File: config.mk
export PLATFORM = ihp-sg13g2
export DESIGN_NAME = udar_cmd_ctrl
export DESIGN_NICKNAME = d
export VERILOG_FILES = /design/src/rtl/udar_pkg.sv /design/src/rtl/udar_cycle_timer.sv /design/src/rtl/udar_cmd_ctrl.sv
export SDC_FILE = /design/constraint.sdc
export NUM_CORES = 1
export LEC_CHECK = 0
export BUFFER_PORTS_ARGS = -buffer_cell sg13g2_buf_2
export CORE_MARGIN = 20
export CORE_UTILIZATION = 55
export CTS_BUF_LIST = sg13g2_buf_8
export DETAILED_ROUTE_END_ITERATION = 10
export GPL_TIMING_DRIVEN = 1
export PLACE_DENSITY = 0.88
export SYNTH_ARGS = -nofsm -noshare
export SYNTH_HDL_FRONTEND = slang
export SYNTH_SLANG_ARGS = --single-unit
File: constraint.sdc
create_clock -name clk -period 2.2 [get_ports clk]
set_input_delay 0.22 -clock clk [delete_from_list [all_inputs] [get_ports clk]]
set_output_delay 0.22 -clock clk [all_outputs]
set_load 0.01 [all_outputs]
File: src/rtl/udar_pkg.sv
// Shared types and constants for the host command/ranging controller.
package udar_pkg;

    typedef enum logic [2:0] {
        ST_IDLE,
        ST_GET_X,
        ST_GET_Y,
        ST_SETTLE,
        ST_MEASURE,
        ST_SEND
    } state_t;

    localparam logic [7:0]  CMD_HDR   = 8'hF0;
    localparam logic [7:0]  RSP_HDR   = 8'h0F;
    localparam logic [7:0]  SERVO_RST = 8'd150;
    localparam int unsigned LEN_W     = 24;

    function automatic int unsigned max3(input int unsigned a, input int unsigned b,
                                         input int unsigned c);
        int unsigned m;
        m = (a > b) ? a : b;
        return (m > c) ? m : c;
    endfunction

endpackage

File: src/rtl/udar_cycle_timer.sv
// Saturating up-counter shared by the byte-timeout, settle and measure phases;
// expired is high while the count equals the current limit.
module udar_cycle_timer #(
    parameter int unsigned W = 8
) (
    input  logic         clk_i,
    input  logic         rst_i,
    input  logic         clear_i,
    input  logic         enable_i,
    input  logic [W-1:0] limit_i,
    output logic         expired_o
);

    logic [W-1:0] cnt_q;
    logic [W-1:0] cnt_d;

    always_comb begin
        cnt_d = cnt_q;
        if (clear_i) begin
            cnt_d = '0;
        end else if (enable_i && (cnt_q != limit_i)) begin
            cnt_d = cnt_q + W'(1);
        end
    end

    always_ff @(posedge clk_i or posedge rst_i) begin
        if (rst_i) begin
            cnt_q <= '0;
        end else begin
            cnt_q <= cnt_d;
        end
    end

    assign expired_o = (cnt_q == limit_i);

endmodule

File: src/rtl/udar_cmd_ctrl.sv
// Host command decoder: takes {F0, X, Y}, updates the servos, waits to settle,
// runs one ranging measurement and returns {0F, len[23:16], len[15:8], len[7:0]}.
//   state      | meaning
//   ST_IDLE    | waiting for the command header
//   ST_GET_X   | waiting for the pan byte (byte timeout armed)
//   ST_GET_Y   | waiting for the tilt byte (byte timeout armed)
//   ST_SETTLE  | servos moving, counting the settle delay
//   ST_MEASURE | ranging in progress (measure timeout armed)
//   ST_SEND    | streaming the 4-byte response
module udar_cmd_ctrl
    import udar_pkg::*;
#(
    parameter int unsigned BYTE_TIMEOUT  = 50000,
    parameter int unsigned SETTLE_CYCLES = 500,
    parameter int unsigned MEAS_TIMEOUT  = 2000000
) (
    input  logic             clk,
    input  logic             rst,
    input  logic [7:0]       rx_data,
    input  logic             rx_new_data,
    output logic [7:0]       tx_data,
    output logic             tx_new_data,
    input  logic             tx_busy,
    output logic [7:0]       servo_x,
    output logic [7:0]       servo_y,
    output logic             pos_valid,
    output logic             meas_start,
    input  logic             meas_done,
    input  logic [LEN_W-1:0] meas_len,
    output logic             busy
);

    localparam int unsigned TMR_MAX = max3(BYTE_TIMEOUT, SETTLE_CYCLES, MEAS_TIMEOUT);
    localparam int unsigned TMR_W   = $clog2(TMR_MAX);
    localparam logic [TMR_W-1:0] BYTE_LIM   = TMR_W'(BYTE_TIMEOUT - 1);
    localparam logic [TMR_W-1:0] SETTLE_LIM = TMR_W'(SETTLE_CYCLES - 1);
    localparam logic [TMR_W-1:0] MEAS_LIM   = TMR_W'(MEAS_TIMEOUT - 1);

    state_t           state_q, state_d;
    logic [7:0]       x_tmp_q, x_tmp_d;
    logic [7:0]       servo_x_q, servo_x_d;
    logic [7:0]       servo_y_q, servo_y_d;
    logic             pos_valid_q, pos_valid_d;
    logic             meas_start_q, meas_start_d;
    logic [LEN_W-1:0] len_q, len_d;
    logic [1:0]       idx_q, idx_d;
    logic [7:0]       tx_data_q, tx_data_d;
    logic             tx_new_q, tx_new_d;
    logic             guard_q, guard_d;

    logic             tmr_clr;
    logic             tmr_en;
    logic [TMR_W-1:0] tmr_limit;
    logic             tmr_expired;
    logic [7:0]       rsp_byte;

    udar_cycle_timer #(
        .W (TMR_W)
    ) u_timer (
        .clk_i     (clk),
        .rst_i     (rst),
        .clear_i   (tmr_clr),
        .enable_i  (tmr_en),
        .limit_i   (tmr_limit),
        .expired_o (tmr_expired)
    );

    always_comb begin
        rsp_byte = RSP_HDR;
        case (idx_q)
            2'd0:    rsp_byte = RSP_HDR;
            2'd1:    rsp_byte = len_q[23:16];
            2'd2:    rsp_byte = len_q[15:8];
            default: rsp_byte = len_q[7:0];
        endcase
    end

    always_comb begin
        state_d      = state_q;
        x_tmp_d      = x_tmp_q;
        servo_x_d    = servo_x_q;
        servo_y_d    = servo_y_q;
        len_d        = len_q;
        idx_d        = idx_q;
        tx_data_d    = tx_data_q;
        pos_valid_d  = 1'b0;
        meas_start_d = 1'b0;
        tx_new_d     = 1'b0;
        guard_d      = tx_new_q;
        tmr_en       = 1'b0;
        tmr_limit    = BYTE_LIM;

        unique case (state_q)
            ST_IDLE: begin
                if (rx_new_data && (rx_data == CMD_HDR)) begin
                    state_d = ST_GET_X;
                end
            end
            ST_GET_X: begin
                tmr_en = 1'b1;
                if (rx_new_data) begin
                    x_tmp_d = rx_data;
                    state_d = ST_GET_Y;
                end else if (tmr_expired) begin
                    state_d = ST_IDLE;
                end
            end
            ST_GET_Y: begin
                tmr_en = 1'b1;
                if (rx_new_data) begin
                    servo_x_d   = x_tmp_q;
                    servo_y_d   = rx_data;
                    pos_valid_d = 1'b1;
                    state_d     = ST_SETTLE;
                end else if (tmr_expired) begin
                    state_d = ST_IDLE;
                end
            end
            ST_SETTLE: begin
                tmr_en    = 1'b1;
                tmr_limit = SETTLE_LIM;
                if (tmr_expired) begin
                    meas_start_d = 1'b1;
                    state_d      = ST_MEASURE;
                end
            end
            ST_MEASURE: begin
                tmr_en    = 1'b1;
                tmr_limit = MEAS_LIM;
                if (meas_done || tmr_expired) begin
                    len_d   = meas_done ? meas_len : '1;
                    state_d = ST_SEND;
                    idx_d   = 2'd0;
                    // Header does not depend on the length, so it can go out right away.
                    if (!tx_busy) begin
                        tx_data_d = RSP_HDR;
                        tx_new_d  = 1'b1;
                        idx_d     = 2'd1;
                    end
                end
            end
            ST_SEND: begin
                if (!tx_busy && !tx_new_q && !guard_q) begin
                    tx_data_d = rsp_byte;
                    tx_new_d  = 1'b1;
                    idx_d     = idx_q + 2'd1;
                    if (idx_q == 2'd3) begin
                        state_d = ST_IDLE;
                    end
                end
            end
            default: begin
                state_d = ST_IDLE;
            end
        endcase
    end

    assign tmr_clr = (state_d != state_q);

    always_ff @(posedge clk or posedge rst) begin
        if (rst) begin
            state_q      <= ST_IDLE;
            x_tmp_q      <= '0;
            servo_x_q    <= SERVO_RST;
            servo_y_q    <= SERVO_RST;
            pos_valid_q  <= 1'b0;
            meas_start_q <= 1'b0;
            len_q        <= '0;
            idx_q        <= '0;
            tx_data_q    <= '0;
            tx_new_q     <= 1'b0;
            guard_q      <= 1'b0;
        end else begin
            state_q      <= state_d;
            x_tmp_q      <= x_tmp_d;
            servo_x_q    <= servo_x_d;
            servo_y_q    <= servo_y_d;
            pos_valid_q  <= pos_valid_d;
            meas_start_q <= meas_start_d;
            len_q        <= len_d;
            idx_q        <= idx_d;
            tx_data_q    <= tx_data_d;
            tx_new_q     <= tx_new_d;
            guard_q      <= guard_d;
        end
    end

    assign tx_data     = tx_data_q;
    assign tx_new_data = tx_new_q;
    assign servo_x     = servo_x_q;
    assign servo_y     = servo_y_q;
    assign pos_valid   = pos_valid_q;
    assign meas_start  = meas_start_q;
    assign busy        = (state_q != ST_IDLE);

endmodule

File: ihp-sg13g2_excerpts/config.mk
# From ihp-sg13g2/config.mk (excerpt)
# A value set with ?= is a default, which the design's own settings replace.
export DONT_USE_CELLS += \
sg13g2_lgcp_1 \
sg13g2_sighold \
sg13g2_slgcp_1 \
sg13g2_dfrbp_2
export CORE_MARGIN ?= 17.5
export PLACE_DENSITY ?= 0.65
export MIN_ROUTING_LAYER    ?= Metal2
export MAX_ROUTING_LAYER    ?= Metal5
File: ihp-sg13g2_excerpts/tech.lef
# From ihp-sg13g2/lef/sg13g2_tech.lef (excerpt)
LAYER Metal1
  TYPE ROUTING ;
  DIRECTION HORIZONTAL ;
  PITCH 0.42 ;
  WIDTH 0.16 ;
END Metal1
LAYER Metal2
  TYPE ROUTING ;
  DIRECTION VERTICAL ;
  PITCH 0.48 ;
  WIDTH 0.20 ;
END Metal2
LAYER Metal3
  TYPE ROUTING ;
  DIRECTION HORIZONTAL ;
  PITCH 0.42 ;
  WIDTH 0.20 ;
END Metal3
LAYER Metal4
  TYPE ROUTING ;
  DIRECTION VERTICAL ;
  PITCH 0.48 ;
  WIDTH 0.20 ;
END Metal4
LAYER Metal5
  TYPE ROUTING ;
  DIRECTION HORIZONTAL ;
  PITCH 0.42 ;
  WIDTH 0.20 ;
END Metal5
# From ihp-sg13g2/lef/sg13g2_stdcell.lef (excerpt)
SITE CoreSite
  CLASS CORE ;
  SIZE 0.48 BY 3.78 ;
END CoreSite
File: ihp-sg13g2_excerpts/setRC.tcl
# From ihp-sg13g2/setRC.tcl (excerpt)
# Resistance in kohm and capacitance in pF, per um of wire. Final timing uses extracted values instead.
set_layer_rc -layer Metal2 -resistance 2.53519E-03 -capacitance 1.69121E-04
set_layer_rc -layer Metal3 -resistance 1.54329E-03 -capacitance 1.82832E-04
set_layer_rc -layer Metal4 -resistance 6.31424E-04 -capacitance 1.66454E-04
set_layer_rc -layer Metal5 -resistance 6.84051E-04 -capacitance 8.57431E-05
set_wire_rc -signal -resistance 2.07259E-03 -capacitance 1.73072E-04
set_wire_rc -clock -resistance 2.48603E-03 -capacitance 1.44812E-04
File: ihp-sg13g2_excerpts/cells.lib
/* An excerpt, not the whole library; the values are those that the flow read. It holds, for a
   selection of cell families, the type with the most total area after synthesis of run 1. Some
   cells of the worst setup path after synthesis of run 1 are included. Delay tables are given for
   some arcs of that path, cut to the rows and columns near its slews and loads. Where several
   tables fit an arc's edges, the slowest sets its delay; tables that set no delay on this path are
   left out. Everything else is left out. */
/* ihp-sg13g2/lib/sg13g2_stdcell_typ_1p20V_25C.lib */
library (sg13g2_stdcell_typ_1p20V_25C) {
  delay_model : table_lookup;
  capacitive_load_unit (1,pf);
  leakage_power_unit : "1pW";
  time_unit : "1ns";
  voltage_unit : "1V";
  input_threshold_pct_fall : 50;
  input_threshold_pct_rise : 50;
  nom_temperature : 25;
  nom_voltage : 1.2;
  output_threshold_pct_fall : 50;
  output_threshold_pct_rise : 50;
  slew_lower_threshold_pct_fall : 20;
  slew_lower_threshold_pct_rise : 20;
  slew_upper_threshold_pct_fall : 80;
  slew_upper_threshold_pct_rise : 80;
  operating_conditions (sg13g2_stdcell_typ_1p20V_25C) {
    process : 1;
    temperature : 25;
    voltage : 1.2;
  }
  lu_table_template (TIMING_DELAY_7x7ds1) {
    variable_1 : input_net_transition;
    variable_2 : total_output_net_capacitance;
  }
  cell (sg13g2_a21oi_2) {
    area : 14.5152;
    pin (Y) {
      direction : "output";
      function : "!((A1*A2)+B1)";
      timing () {
        related_pin : "B1";
        timing_sense : negative_unate;
        timing_type : combinational;
        when : "(A1 * !A2)";
        cell_fall (TIMING_DELAY_7x7ds1) {
          index_1 ("0.0186, 0.0966");
          index_2 ("0.001, 0.0468, 0.078");
          values ( \
            "0.0200406, 0.0739098, 0.108519", \
            "0.0394624, 0.119988, 0.157618" \
          );
        }
      }
    }
    pin (A1) {
      direction : "input";
      capacitance : 0.00581304;
    }
    pin (A2) {
      direction : "input";
      capacitance : 0.00608028;
    }
    pin (B1) {
      direction : "input";
      capacitance : 0.00564011;
    }
  }
  cell (sg13g2_a22oi_1) {
    area : 10.8486;
    cell_leakage_power : 138.865;
    pin (Y) {
      direction : "output";
      function : "!((A1*A2)+(B1*B2))";
    }
    pin (A1) {
      direction : "input";
      capacitance : 0.00310361;
    }
    pin (A2) {
      direction : "input";
      capacitance : 0.00309569;
    }
    pin (B1) {
      direction : "input";
      capacitance : 0.00303787;
    }
    pin (B2) {
      direction : "input";
      capacitance : 0.00301539;
    }
  }
  cell (sg13g2_buf_8) {
    area : 23.5872;
    pin (X) {
      direction : "output";
      function : "A";
      timing () {
        related_pin : "A";
        timing_sense : positive_unate;
        timing_type : combinational;
        cell_rise (TIMING_DELAY_7x7ds1) {
          index_1 ("0.0186, 0.0966, 0.174, 0.3294, 0.6408");
          index_2 ("0.001, 0.1872");
          values ( \
            "0.0558704, 0.128711", \
            "0.0936785, 0.167695", \
            "0.118276, 0.194256", \
            "0.153844, 0.234287", \
            "0.202884, 0.292883" \
          );
        }
      }
    }
    pin (A) {
      direction : "input";
      capacitance : 0.00856578;
    }
  }
  cell (sg13g2_dfrbpq_1) {
    area : 48.9888;
    cell_leakage_power : 510.516;
    pin (Q) {
      direction : "output";
      function : "IQ";
      timing () {
        related_pin : "CLK";
        timing_sense : non_unate;
        timing_type : rising_edge;
        cell_rise (TIMING_DELAY_7x7ds1) {
          index_1 ("0.0186, 0.0966");
          index_2 ("0.001, 0.0234");
          values ( \
            "0.156312, 0.221556", \
            "0.193883, 0.259702" \
          );
        }
      }
    }
    pin (CLK) {
      direction : "input";
      capacitance : 0.00276968;
    }
    pin (D) {
      direction : "input";
      capacitance : 0.00141962;
    }
    pin (RESET_B) {
      direction : "input";
      capacitance : 0.00508666;
    }
    ff (IQ,IQN) {
      clear : "RESET_B'";
      clocked_on : "CLK";
      next_state : "D";
    }
  }
  cell (sg13g2_inv_1) {
    area : 5.4432;
    cell_leakage_power : 63.0032;
    pin (Y) {
      direction : "output";
      function : "!(A)";
    }
    pin (A) {
      direction : "input";
      capacitance : 0.00286745;
    }
  }
  cell (sg13g2_mux2_1) {
    area : 18.144;
    cell_leakage_power : 246.339;
    pin (X) {
      direction : "output";
      function : "(!S*A0)+(S*A1)";
    }
    pin (A0) {
      direction : "input";
      capacitance : 0.00278055;
    }
    pin (A1) {
      direction : "input";
      capacitance : 0.00288461;
    }
    pin (S) {
      direction : "input";
      capacitance : 0.00505031;
    }
  }
  cell (sg13g2_nand2_2) {
    area : 10.8864;
    pin (Y) {
      direction : "output";
      function : "!(A*B)";
      timing () {
        related_pin : "A";
        timing_sense : negative_unate;
        timing_type : combinational;
        cell_fall (TIMING_DELAY_7x7ds1) {
          index_1 ("0.0186, 0.0966");
          index_2 ("0.001, 0.0468, 0.078");
          values ( \
            "0.027759, 0.128487, 0.194985", \
            "0.0486642, 0.169885, 0.237191" \
          );
        }
      }
    }
    pin (A) {
      direction : "input";
      capacitance : 0.00559162;
    }
    pin (B) {
      direction : "input";
      capacitance : 0.00571313;
    }
  }
  cell (sg13g2_o21ai_1) {
    area : 9.072;
    cell_leakage_power : 126.64;
    pin (Y) {
      direction : "output";
      function : "!((A1+A2)*B1)";
      timing () {
        related_pin : "A2";
        timing_sense : negative_unate;
        timing_type : combinational;
        cell_rise (TIMING_DELAY_7x7ds1) {
          index_1 ("0.0186, 0.0966, 0.174");
          index_2 ("0.001, 0.0234");
          values ( \
            "0.0584838, 0.216364", \
            "0.0878974, 0.251992", \
            "0.108542, 0.286795" \
          );
        }
      }
    }
    pin (A1) {
      direction : "input";
      capacitance : 0.00337155;
    }
    pin (A2) {
      direction : "input";
      capacitance : 0.0033406;
    }
    pin (B1) {
      direction : "input";
      capacitance : 0.00320963;
    }
  }
  cell (sg13g2_or4_1) {
    area : 14.5152;
    pin (X) {
      direction : "output";
      function : "(A+B+C+D)";
      timing () {
        related_pin : "D";
        timing_sense : positive_unate;
        timing_type : combinational;
        cell_fall (TIMING_DELAY_7x7ds1) {
          index_1 ("0.0186, 0.0966");
          index_2 ("0.001, 0.0234");
          values ( \
            "0.140717, 0.227439", \
            "0.166576, 0.253652" \
          );
        }
      }
    }
    pin (A) {
      direction : "input";
      capacitance : 0.00258785;
    }
    pin (B) {
      direction : "input";
      capacitance : 0.00249715;
    }
    pin (C) {
      direction : "input";
      capacitance : 0.00246439;
    }
    pin (D) {
      direction : "input";
      capacitance : 0.00238229;
    }
  }
}
# After elaboration in Yosys (flattened, before gate mapping)
# Index checks and enable logic that the tools add are counted.
[totals] out_inout_bits=28 ff_bits=86 wordCells=79
[op_classes] muxes=31 reduce_logical=19 addsub=2 eq_ne=15
[ops] cell="$mux W21" n=2
[ops] cell="$pmux W21 S2" n=1
[ops] cell="$mux W24" n=1
[ops] cell="$mux W3" n=8
[ops] cell="$mux W8" n=3
[ops] cell="$pmux W8 S3" n=1
[ops] cell="$add A21 B1 Y21 const B" n=1
[ops] cell="$eq A21 B21 Y1" n=1
[ops] cell="$ne A21 B21 Y1" n=1
[ops] cell="$pmux W3 S6" n=1
[ops] cell="$pmux W8 S2" n=1
[ops] cell="$mux W1" n=9
[ops] cell="$eq A8 B8 Y1 const B" n=1
[ops] cell="$eq A3 B2 Y1 const B" n=2
[ops] cell="$eq A3 B3 Y1 const B" n=2
[ops] cell="$ne A2 B2 Y1 const B" n=3
[ops] cell="$reduce_and A2 Y1" n=3
[ops] cell="$eq A2 B2 Y1 const B" n=2
[ops] cell="$logic_and A1 B1 Y1" n=4
[ops] cell="$mux W2" n=2
[ops] cell="$pmux W2 S2" n=1
[ops] cell="$reduce_and A4 Y1" n=1
[ops] cell="$reduce_bool A2 Y1" n=2
[ops] cell="$reduce_or A4 Y1" n=1
[ops] cell="other kinds (11)" n=13

# Longest topological paths before layout
# Gate-level depths: netlist of run 1.
[depth] depth_word=8 depth_mapped=11 mapped_depth_nobuf=7

# Cells and area by module
# From an unflattened synthesis of run 1, not the netlist that was laid out.
[hier_totals] cells_unflattened=497 hier_area_um2=8437.7
[modules_own_cells] module="udar_cmd_ctrl" area_each_um2=5514.7 cells_per_inst=299 instances=1
[modules_own_cells] module="udar_cycle_timer" area_each_um2=2923.0 cells_per_inst=198 instances=1

# Least setup slack after synthesis of run 1
# Ideal clock, no wire load.
[synth_path] kind="reg2reg" startpoint="register u_timer.cnt_q[0]" endpoint="register u_timer.cnt_q[7]" required_ns=2.075 arrival_ns=1.315 stages_incl_launch_ff=11 synth_period_minus_slack_ns=1.440 path_slack_ns=0.760 path_cell_list="dfrbpq_1 -> buf_8 -> nand2_2 -> or4_1 -> or4_1 -> o21ai_1 -> buf_4 -> nand2_2 -> o21ai_1 -> buf_8 -> a21oi_2"
[synth_via] elab_chain_cells=6 elab_cells_between_ends=15 classes_between="add/sub (1); eq/ne (3); mux (8); reduce/logical (3)"
[synth_rtl] item="from (decl)" line="udar_cycle_timer.sv:14" source="logic [W-1:0] cnt_q;"
[synth_rtl] item="from (signal assigned)" line="udar_cycle_timer.sv:30" source="cnt_q <= cnt_d;"
[synth_rtl] item="$eq A21 B21 Y1" line="udar_cycle_timer.sv:34" source="assign expired_o = (cnt_q == limit_i);"
[synth_rtl] item="$mux W3 or $logic_or A1 B1 Y1 (tied branches)" line="udar_cmd_ctrl.sv:104, udar_cmd_ctrl.sv:115, udar_cmd_ctrl.sv:130"
[synth_rtl] item="$mux W3 (on tied branches)" line="udar_cmd_ctrl.sv:110, udar_cmd_ctrl.sv:101, udar_cmd_ctrl.sv:130"
[synth_rtl] item="$pmux W3 S6" line="udar_cmd_ctrl.sv:93" source="unique case (state_q)"
[synth_rtl] item="$ne A3 B3 Y1" line="udar_cmd_ctrl.sv:158" source="assign tmr_clr = (state_d != state_q);"
[synth_rtl] item="$mux W21 or $reduce_bool A2 Y1 (tied branches)"
# Parallel ways exist; a longest one is shown, timed or not. The select of a mux whose other input is x is not followed.
# A chain may end at the register's enable or synchronous reset.

# Final worst setup path of run 1
[layout_path] startpoint="register u_timer.cnt_q[1]" endpoint="register len_q[9]"
[layout_via] elab_chain_cells=3
[layout_rtl] item="$eq A21 B21 Y1" line="udar_cycle_timer.sv:34"
[layout_rtl] item="$logic_or A1 B1 Y1" line="udar_cmd_ctrl.sv:130" source="if (meas_done || tmr_expired) begin"
[layout_rtl] item="$reduce_and A2 Y1 (no line)"
[layout_rtl] item="to (signal assigned)" line="udar_cmd_ctrl.sv:180" source="len_q <= len_d;"
[layout_rtl] item="to (decl)" line="udar_cmd_ctrl.sv:45" source="logic [LEN_W-1:0] len_q, len_d;"
# Every way passes these cells.

# Cells and area after synthesis of run 1, for the excerpt's cell types
[synth_cell_usage] cell_type="dfrbpq_1" n=86 total_area_um2=4213.0
[synth_cell_usage] cell_type="inv_1" n=79 total_area_um2=430.0
[synth_cell_usage] cell_type="o21ai_1" n=40 total_area_um2=362.9
[synth_cell_usage] cell_type="mux2_1" n=18 total_area_um2=326.6
[synth_cell_usage] cell_type="a22oi_1" n=30 total_area_um2=325.5
[synth_cell_usage] cell_type="buf_8" n=9 total_area_um2=212.3
[synth_cell_usage] cell_type="a21oi_2" n=7 total_area_um2=101.6
[synth_cell_usage] cell_type="or4_1" n=3 total_area_um2=43.5
[synth_cell_usage] cell_type="nand2_2" n=2 total_area_um2=21.8
[synth_cell_usage] cell_type="other types (29)" n=209 total_area_um2=2052.1
[synth_cell_usage] cell_type="all cells" n=483 total_area_um2=8089.3

# Cell delays on the worst setup path before layout of run 1
# Ideal clock, no wire load.
[synth_launch] kind="reg2reg" launch_clk_at_ns=0.0000
[synth_path_arcs] cell_type="dfrbpq_1" pins="CLK -> Q" edges="rise -> rise" input_transition_ns=0.0000 load_cap_pF=0.0087 arc_delay_ns=0.1698
[synth_path_arcs] cell_type="buf_8" pins="A -> X" edges="rise -> rise" input_transition_ns=0.0467 load_cap_pF=0.0226 arc_delay_ns=0.0780
[synth_path_arcs] cell_type="nand2_2" pins="A -> Y" edges="rise -> fall" input_transition_ns=0.0260 load_cap_pF=0.0086 arc_delay_ns=0.0467
[synth_path_arcs] cell_type="or4_1" pins="B -> X" edges="fall -> fall" input_transition_ns=0.0450 load_cap_pF=0.0047 arc_delay_ns=0.2048
[synth_path_arcs] cell_type="or4_1" pins="D -> X" edges="fall -> fall" input_transition_ns=0.0477 load_cap_pF=0.0032 arc_delay_ns=0.1587
[synth_path_arcs] cell_type="o21ai_1" pins="A2 -> Y" edges="fall -> rise" input_transition_ns=0.0426 load_cap_pF=0.0039 arc_delay_ns=0.0880
[synth_path_arcs] cell_type="buf_4" pins="A -> X" edges="rise -> rise" input_transition_ns=0.0780 load_cap_pF=0.0257 arc_delay_ns=0.1230
[synth_path_arcs] cell_type="nand2_2" pins="A -> Y" edges="rise -> fall" input_transition_ns=0.0446 load_cap_pF=0.0250 arc_delay_ns=0.0910
[synth_path_arcs] cell_type="o21ai_1" pins="A2 -> Y" edges="fall -> rise" input_transition_ns=0.0881 load_cap_pF=0.0146 arc_delay_ns=0.1840
[synth_path_arcs] cell_type="buf_8" pins="A -> X" edges="rise -> rise" input_transition_ns=0.1821 load_cap_pF=0.0577 arc_delay_ns=0.1434
[synth_path_arcs] cell_type="a21oi_2" pins="B1 -> Y" edges="rise -> fall" input_transition_ns=0.0482 load_cap_pF=0.0014 arc_delay_ns=0.0280
[synth_path_end] arrival_ns=1.3152 required_ns=2.0751 path_slack_ns=0.7599

==> results of run 1 <==
==> synthesized netlist by cell type, types with 9 or more instances <==
| master | number | area (µm²) |
|---|---|---|
| nor3_1 | 12 | 109 |
| inv_1 | 79 | 430 |
| o21ai_1 | 40 | 363 |
| nand2_1 | 40 | 290 |
| mux2_1 | 18 | 327 |
| a21oi_1 | 20 | 181 |
| buf_1 | 15 | 109 |
| a22oi_1 | 30 | 325 |
| nand4_1 | 15 | 163 |
| nand3_1 | 15 | 136 |
| buf_8 | 9 | 212 |
| nor2_1 | 16 | 116 |
| dfrbpq_1 | 86 | 4210 |
==> placed cells by master, fill, tap and decap left out, drive strengths merged <==
cell type and count:
nand3 15, dfrbpq 86, and3 3, or2 2, nand4 15, nor2 21, nand3b 3, buf 122
a22oi 30, or3 8, nand2b 7, and4 3, inv 89, a21oi 27, nor2b 1, nand2 42
nor4 7, or4 3, xnor2 6, xor2 2, nor3 13, mux2 20, o21ai 40, and2 7
a21o 7, a221oi 1
==> cells by family (layout without fill, tap and decap cells) <==
group,count (synthesis),count (layout)
AND/OR/NAND/NOR,150,150
XOR/XNOR,8,8
AO/OA/AOI/OAI,105,105
flip-flops,86,86
multiplexers,20,20
buffers and inverters,114,211
==> sequential cells by signal, summed over array words and instances (netlist names) <==
signal	flops
guard_q	1
idx_q	2
len_q	24
meas_start	1
pos_valid	1
servo_x	8
servo_y	8
state_q	3
tx_data	8
tx_new_data	1
u_timer.cnt_q	21
x_tmp_q	8
==> cell type report <==
class                   count  area, µm²  area share
clock inverters            10       54.4     0.00608
inverters                  79        430      0.0480
repair buffers            105        878      0.0980
multi-input cells         283       2980       0.333
clock buffers              17        401      0.0448
flip-flops and latches     86       4210       0.470
==> worst paths after layout <==
path / from / endpoint / slack (ns) / cells after the start
min in group asynchronous: rst / x_tmp_q[2] / 0.33 / 2
worst min-delay path: rx_data[4] / servo_y[4] / 0.16 / 2
worst min register to register: tx_new_data / guard_q / 0.24 / 0
worst max-delay path: u_timer.cnt_q[1] / len_q[9] / 0.29 / 8
worst max register to register: u_timer.cnt_q[1] / len_q[9] / 0.29 / 8
max in group asynchronous: rst / u_timer.cnt_q[13] / 1.35 / 4
==> per-stage QoR <==
step                area (µm²)  power (W)
floorplan                 8090    0.00372
global placement          8500    0.00395
detailed placement        8500    0.00402
CTS                       8960    0.00501
global route              8960    0.00521
finish                    8960    0.00499
==> power by group <==
group / total [W] / internal, W / switching [W]
combinational: 0.000973 / 0.000432 / 0.000541
sequential: 0.00303 / 0.00283 / 0.000206
clock: 0.000985 / 0.000576 / 0.000408
==> worst reg2reg max path, stage by stage, from the launching register on <==
cell and delay, ns:
dfrbpq_1 0.24, nand2_2 0.09, or4_1 0.22, or4_1 0.16, o21ai_1 0.31, a21oi_1 0.17
nand2b_1 0.27, buf_1 0.20, a22oi_1 0.12
==> metal layers <==
metal | vias to the layer above | track usage
Metal1 | 1874 | -
Metal2 | 1656 | 0.207
Metal3 | 97 | 0.119
Metal4 | 0 | 0.000175
Metal5 | - | 0
==> run metrics, run 1 <==
highest routed layer=Metal4; Top delay family on crit path=simple AND/OR/NAND/NOR gates; Final HPWL DP=11300 µm; final wirelength=14600 µm; HP Class=in -> reg; CTS tree=done; number of global-route vias before repair=3714; Die ar.=26000 µm²; Finish-stage setup viols=0; Vias=3627; Avg Cell Area, Syn=16.8 µm²; leakage=379 nW; Syn. warnings=1; drt via density=6.25; Metal4 wire len=510 µm; Longest Clk Path Bufs=2; crit path time final=1.91 ns; Peak VDD IR=10.7 mV; simple-gate share of the synthesized area=0.176; Hold-fix buffers, CTS=0; Crit path largest cell delay=0.31 ns; xor-xnor portion of the synthesized cell area=0.0144; Max FO, Critical Path=8; Core Util, Final=0.632; H-tree levels=4; TNS Setup=0 ns; Final nets=609; Synth Register Bits=86; Syn Nets=520; clock latency on the worst-skew pair=0.23 ns; WP data arrival=2.00 ns; GP Congestion=0.518; Die Ht=161 µm; main combinational cell family by area after synthesis=simple AND/OR/NAND/NOR gates; Netlist cell types=38; CP required=2.29 ns; Compound-Gate Fraction of Synth Area=0.133; cell count after synthesis=483; first drt pass iteration count=4; Worst Path Buf+Inv=1; area grow syn2layout=10.7%; worst-case clock skew=0.00363 ns; largest net degree at the start of global routing=17; Initial Util=0.571; post-synthesis mux area share=0.0453; fin cells=580; fmax=0.524 GHz; num ports=65; DRC=0; pins over their fanout limit=1; status=finished with violations; sequential share of the synthesized area=0.521; cts bufs inserted=17; violated checks=fanout limit; crit-path cells=nand2_2 -> or4_1 -> or4_1 -> o21ai_1 -> a21oi_1 -> nand2b_1 -> buf_1 -> a22oi_1; ratio of cells with drive above 1 in the final layout=0.178; total of max-cap violations=0; diode count=0; Die X=161 µm; Post-CTS Setup Bufs=0; critical path capture point type=flip-flop; first-pass GRT wire length=23700 µm; # resized after CTS=0; Metal3 WL post-DR=6250 µm; remaining antenna violation count=0; kind of critical path=reg -> reg; Tot GR Track Use=0.0787; Slowest-stage cell, CP=o21ai_1; row count=31; number of antenna violations at the first check in global routing=0; root buf cell=buf_8; final hold violations=0; iteration-0 DRC count of the detailed router=263; Syn Std Cell Area=8090 µm²; critical path startpoint category=flip-flop; Post-Place Worst Slack=0.347 ns; PortBufs=64; WL/cell=25.2 µm; crit-path most repeated cell=or4_1; DRT Metal2 WL=7830 µm; Final period util=0.868; Pins Over Slew Limit=0; floorplan core area=14200 µm²; Max-slew headroom=0.823; Worst-Margin Slew=0.444 ns; clk sinks=86; fill count=705; dpl cells=553; Tap Cells=0; Hold Slack=0.157 ns; PwrDens=557 nW/µm²; Final WS setup=0.291 ns; total global routing overflow=0; RSZ-0062 raised after global routing=no; Clock transition at path regs=0.03 ns; Main synth FF type=dfrbpq_1
Power figures use the tool's default switching activity.
==> inputs of run 2 (changes only) <==
REMOVE_ABC_BUFFERS = 1   (was not set)
==> run metrics, run 2 (same netlist as run 1, synthesis figures left out) <==
status=finished with violations; violated checks=fanout limit; WP data arrival=2.03 ns (+0.03 ns); Tot GR Track Use=0.0760 (-0.00271); critical path capture point type=flip-flop; first-pass GRT wire length=23000 µm (-2.8%); Top Registers=len_q (24), u_timer.cnt_q (21); num ports=65 (unchanged); HP Class=in -> reg; area occupied by multi-input gates=2980 µm² (unchanged); Final period util=0.885 (+0.0172); DRC=0 (unchanged); crit-path most repeated cell=or4_1; clock power share=0.194 (-0.003); clk sinks=86 (unchanged); first drt pass iteration count=4 (unchanged); H-tree levels=4 (unchanged); floorplan core area=14200 µm² (unchanged); fmax=0.514 GHz (-1.9%); WL/cell=24.8 µm (-1.5%); ratio of cells with drive above 1 in the final layout=0.179 (+0.00123); Slowest-stage cell, CP=o21ai_1; most frequent cells in the layout=inv_1, dfrbpq_1, buf_2; drt via density=6.24 (-0.19%); worst-case clock skew=0.00285 ns (-0.000789 ns); fill count=706 (+0.14%); register area=4210 µm² (unchanged); Post-DP Area=8480 µm² (-0.34%); CTS tree=done; max reg flops=24 (unchanged); combinational group share of total power=0.194 (about the same); area grow syn2layout=10.4%; Net Sw Power=0.00113 W (-2.2%); Clock transition at path regs=0.03 ns (about the same); Initial Util=0.571 (unchanged); Worst-Margin Slew=0.475 ns (+0.0315 ns); Max-slew headroom=0.811 (-0.0125); Die Ht=161 µm (unchanged); Tap Cells=0 (unchanged); critical path startpoint category=flip-flop; crit-path cells=nand2_2 -> or4_1 -> or4_1 -> o21ai_1 -> a21oi_1 -> nand2b_1 -> buf_1 -> a22oi_1; Final nets=605 (-0.66%); pins over their fanout limit=1 (unchanged); number of global-route vias before repair=3629 (-2.3%); number of antenna violations at the first check in global routing=0 (unchanged); Most flops, register=len_q; remaining antenna violation count=0 (unchanged); Pins Over Slew Limit=0 (unchanged); kind of critical path=reg -> reg; most common cell after layout, fill and taps aside=inv_1; PwrDens=556 nW/µm² (-0.20%); Sequential Power Share=0.611 (+0.003); row count=31 (unchanged); Die X=161 µm (unchanged); Peak VDD IR=5.79 mV (-46%); RSZ-0062 raised after global routing=no; Max FO, Critical Path=8 (unchanged); crit path time final=1.95 ns (+0.0378 ns); cell internal pwr=0.00383 W (about the same); Final HPWL DP=11400 µm (+0.73%); leakage=382 nW (+0.82%); PortBufs=64 (unchanged); Post-Place Worst Slack=0.323 ns (-0.0240 ns); Finish-stage setup viols=0 (unchanged); Final WS setup=0.253 ns (-0.0378 ns); clock latency on the worst-skew pair=0.23 ns (about the same); final hold violations=0 (unchanged); final wirelength=14300 µm (-2.1%); GP Congestion=0.538 (+3.8%); Sw Share=0.228 (-0.00391); largest net degree at the start of global routing=17 (unchanged); cts bufs inserted=17 (unchanged); total of max-cap violations=0 (unchanged); Longest Clk Path Bufs=2 (unchanged); TNS Setup=0 ns (unchanged); post-route cell area=8930 µm² (-0.32%); Vias=3595 (-0.88%); Die ar.=26000 µm² (unchanged); total global routing overflow=0 (unchanged); diode count=0 (unchanged); Crit path largest cell delay=0.31 ns (about the same); CP required=2.28 ns (about the same); # resized after CTS=0 (unchanged); root buf cell=buf_8; Post-CTS Setup Bufs=0 (unchanged); iteration-0 DRC count of the detailed router=221 (-16%); Hold-fix buffers, CTS=0 (unchanged)
==> run 2: changes by cell type in the layout (fill, tap and decap cells not counted), sizes merged <==
| cell | delta |
|---|---|
| buf | -4 |
==> run 2: layer usage <==
layer | vias to the layer above | wire length [µm] | share of wire | global-route usage
Metal5 | - | 0 | 0 | 0
Metal4 | 0 | 501 | 0.035 | 0.00158
Metal3 | 87 | 6070 | 0.43 | 0.115
Metal2 | 1632 | 7700 | 0.54 | 0.198
Metal1 | 1876 | - | - | -
==> run 2: power by group through the flow <==
stage               Sequential (W)  Clock [W]  Combinational (W)
floorplan                  0.00305          0           0.000562
global placement           0.00303          0           0.000916
detailed placement         0.00305          0           0.000960
CTS                        0.00304   0.000987           0.000966
global route               0.00308    0.00103            0.00107
finish                     0.00303   0.000965           0.000966
==> run 2: critical path, delay by kind of cell (launching register included) <==
family,cells,cell delay [ns]
and+or+nand+nor,4,0.74
DFF,1,0.25
AOI/OAI and AO/OA,3,0.61
buffers and inverters,1,0.19
==> run 2: final timing paths <==
kind | startpoint | to | slack, ns | depth (start not counted)
min in group asynchronous | rst | servo_y[5] | 0.38 | 2
max | u_timer.cnt_q[0] | len_q[13] | 0.25 | 8
min reg2reg | tx_new_data | guard_q | 0.24 | 0
max in group asynchronous | rst | len_q[3] | 1.28 | 4
max reg2reg | u_timer.cnt_q[0] | len_q[13] | 0.25 | 8
min | rx_data[4] | servo_y[4] | 0.16 | 2
==> run 2: stage by stage <==
| step | instances | total power, W | util | hold slack [ns] |
|---|---|---|---|---|
| 2_1_floorplan | 448 | 0.00361 | - | 0.227 |
| 3_3_place_gp | 549 | 0.00395 | 0.598 | 0.230 |
| 3_5_place_dp | 549 | 0.00401 | 0.598 | 0.238 |
| 4_1_cts | 576 | 0.00499 | 0.630 | 0.145 |
| 5_1_grt | 576 | 0.00519 | 0.630 | 0.138 |
| 6_report | 576 | 0.00497 | 0.630 | 0.158 |
==> run 2: layout make-up <==
type	count	area share
inverters	79	0.0482
clock buffers	17	0.0449
multi-input cells	283	0.334
flip-flops and latches	86	0.472
clock inverters	10	0.00610
repair buffers	101	0.0951
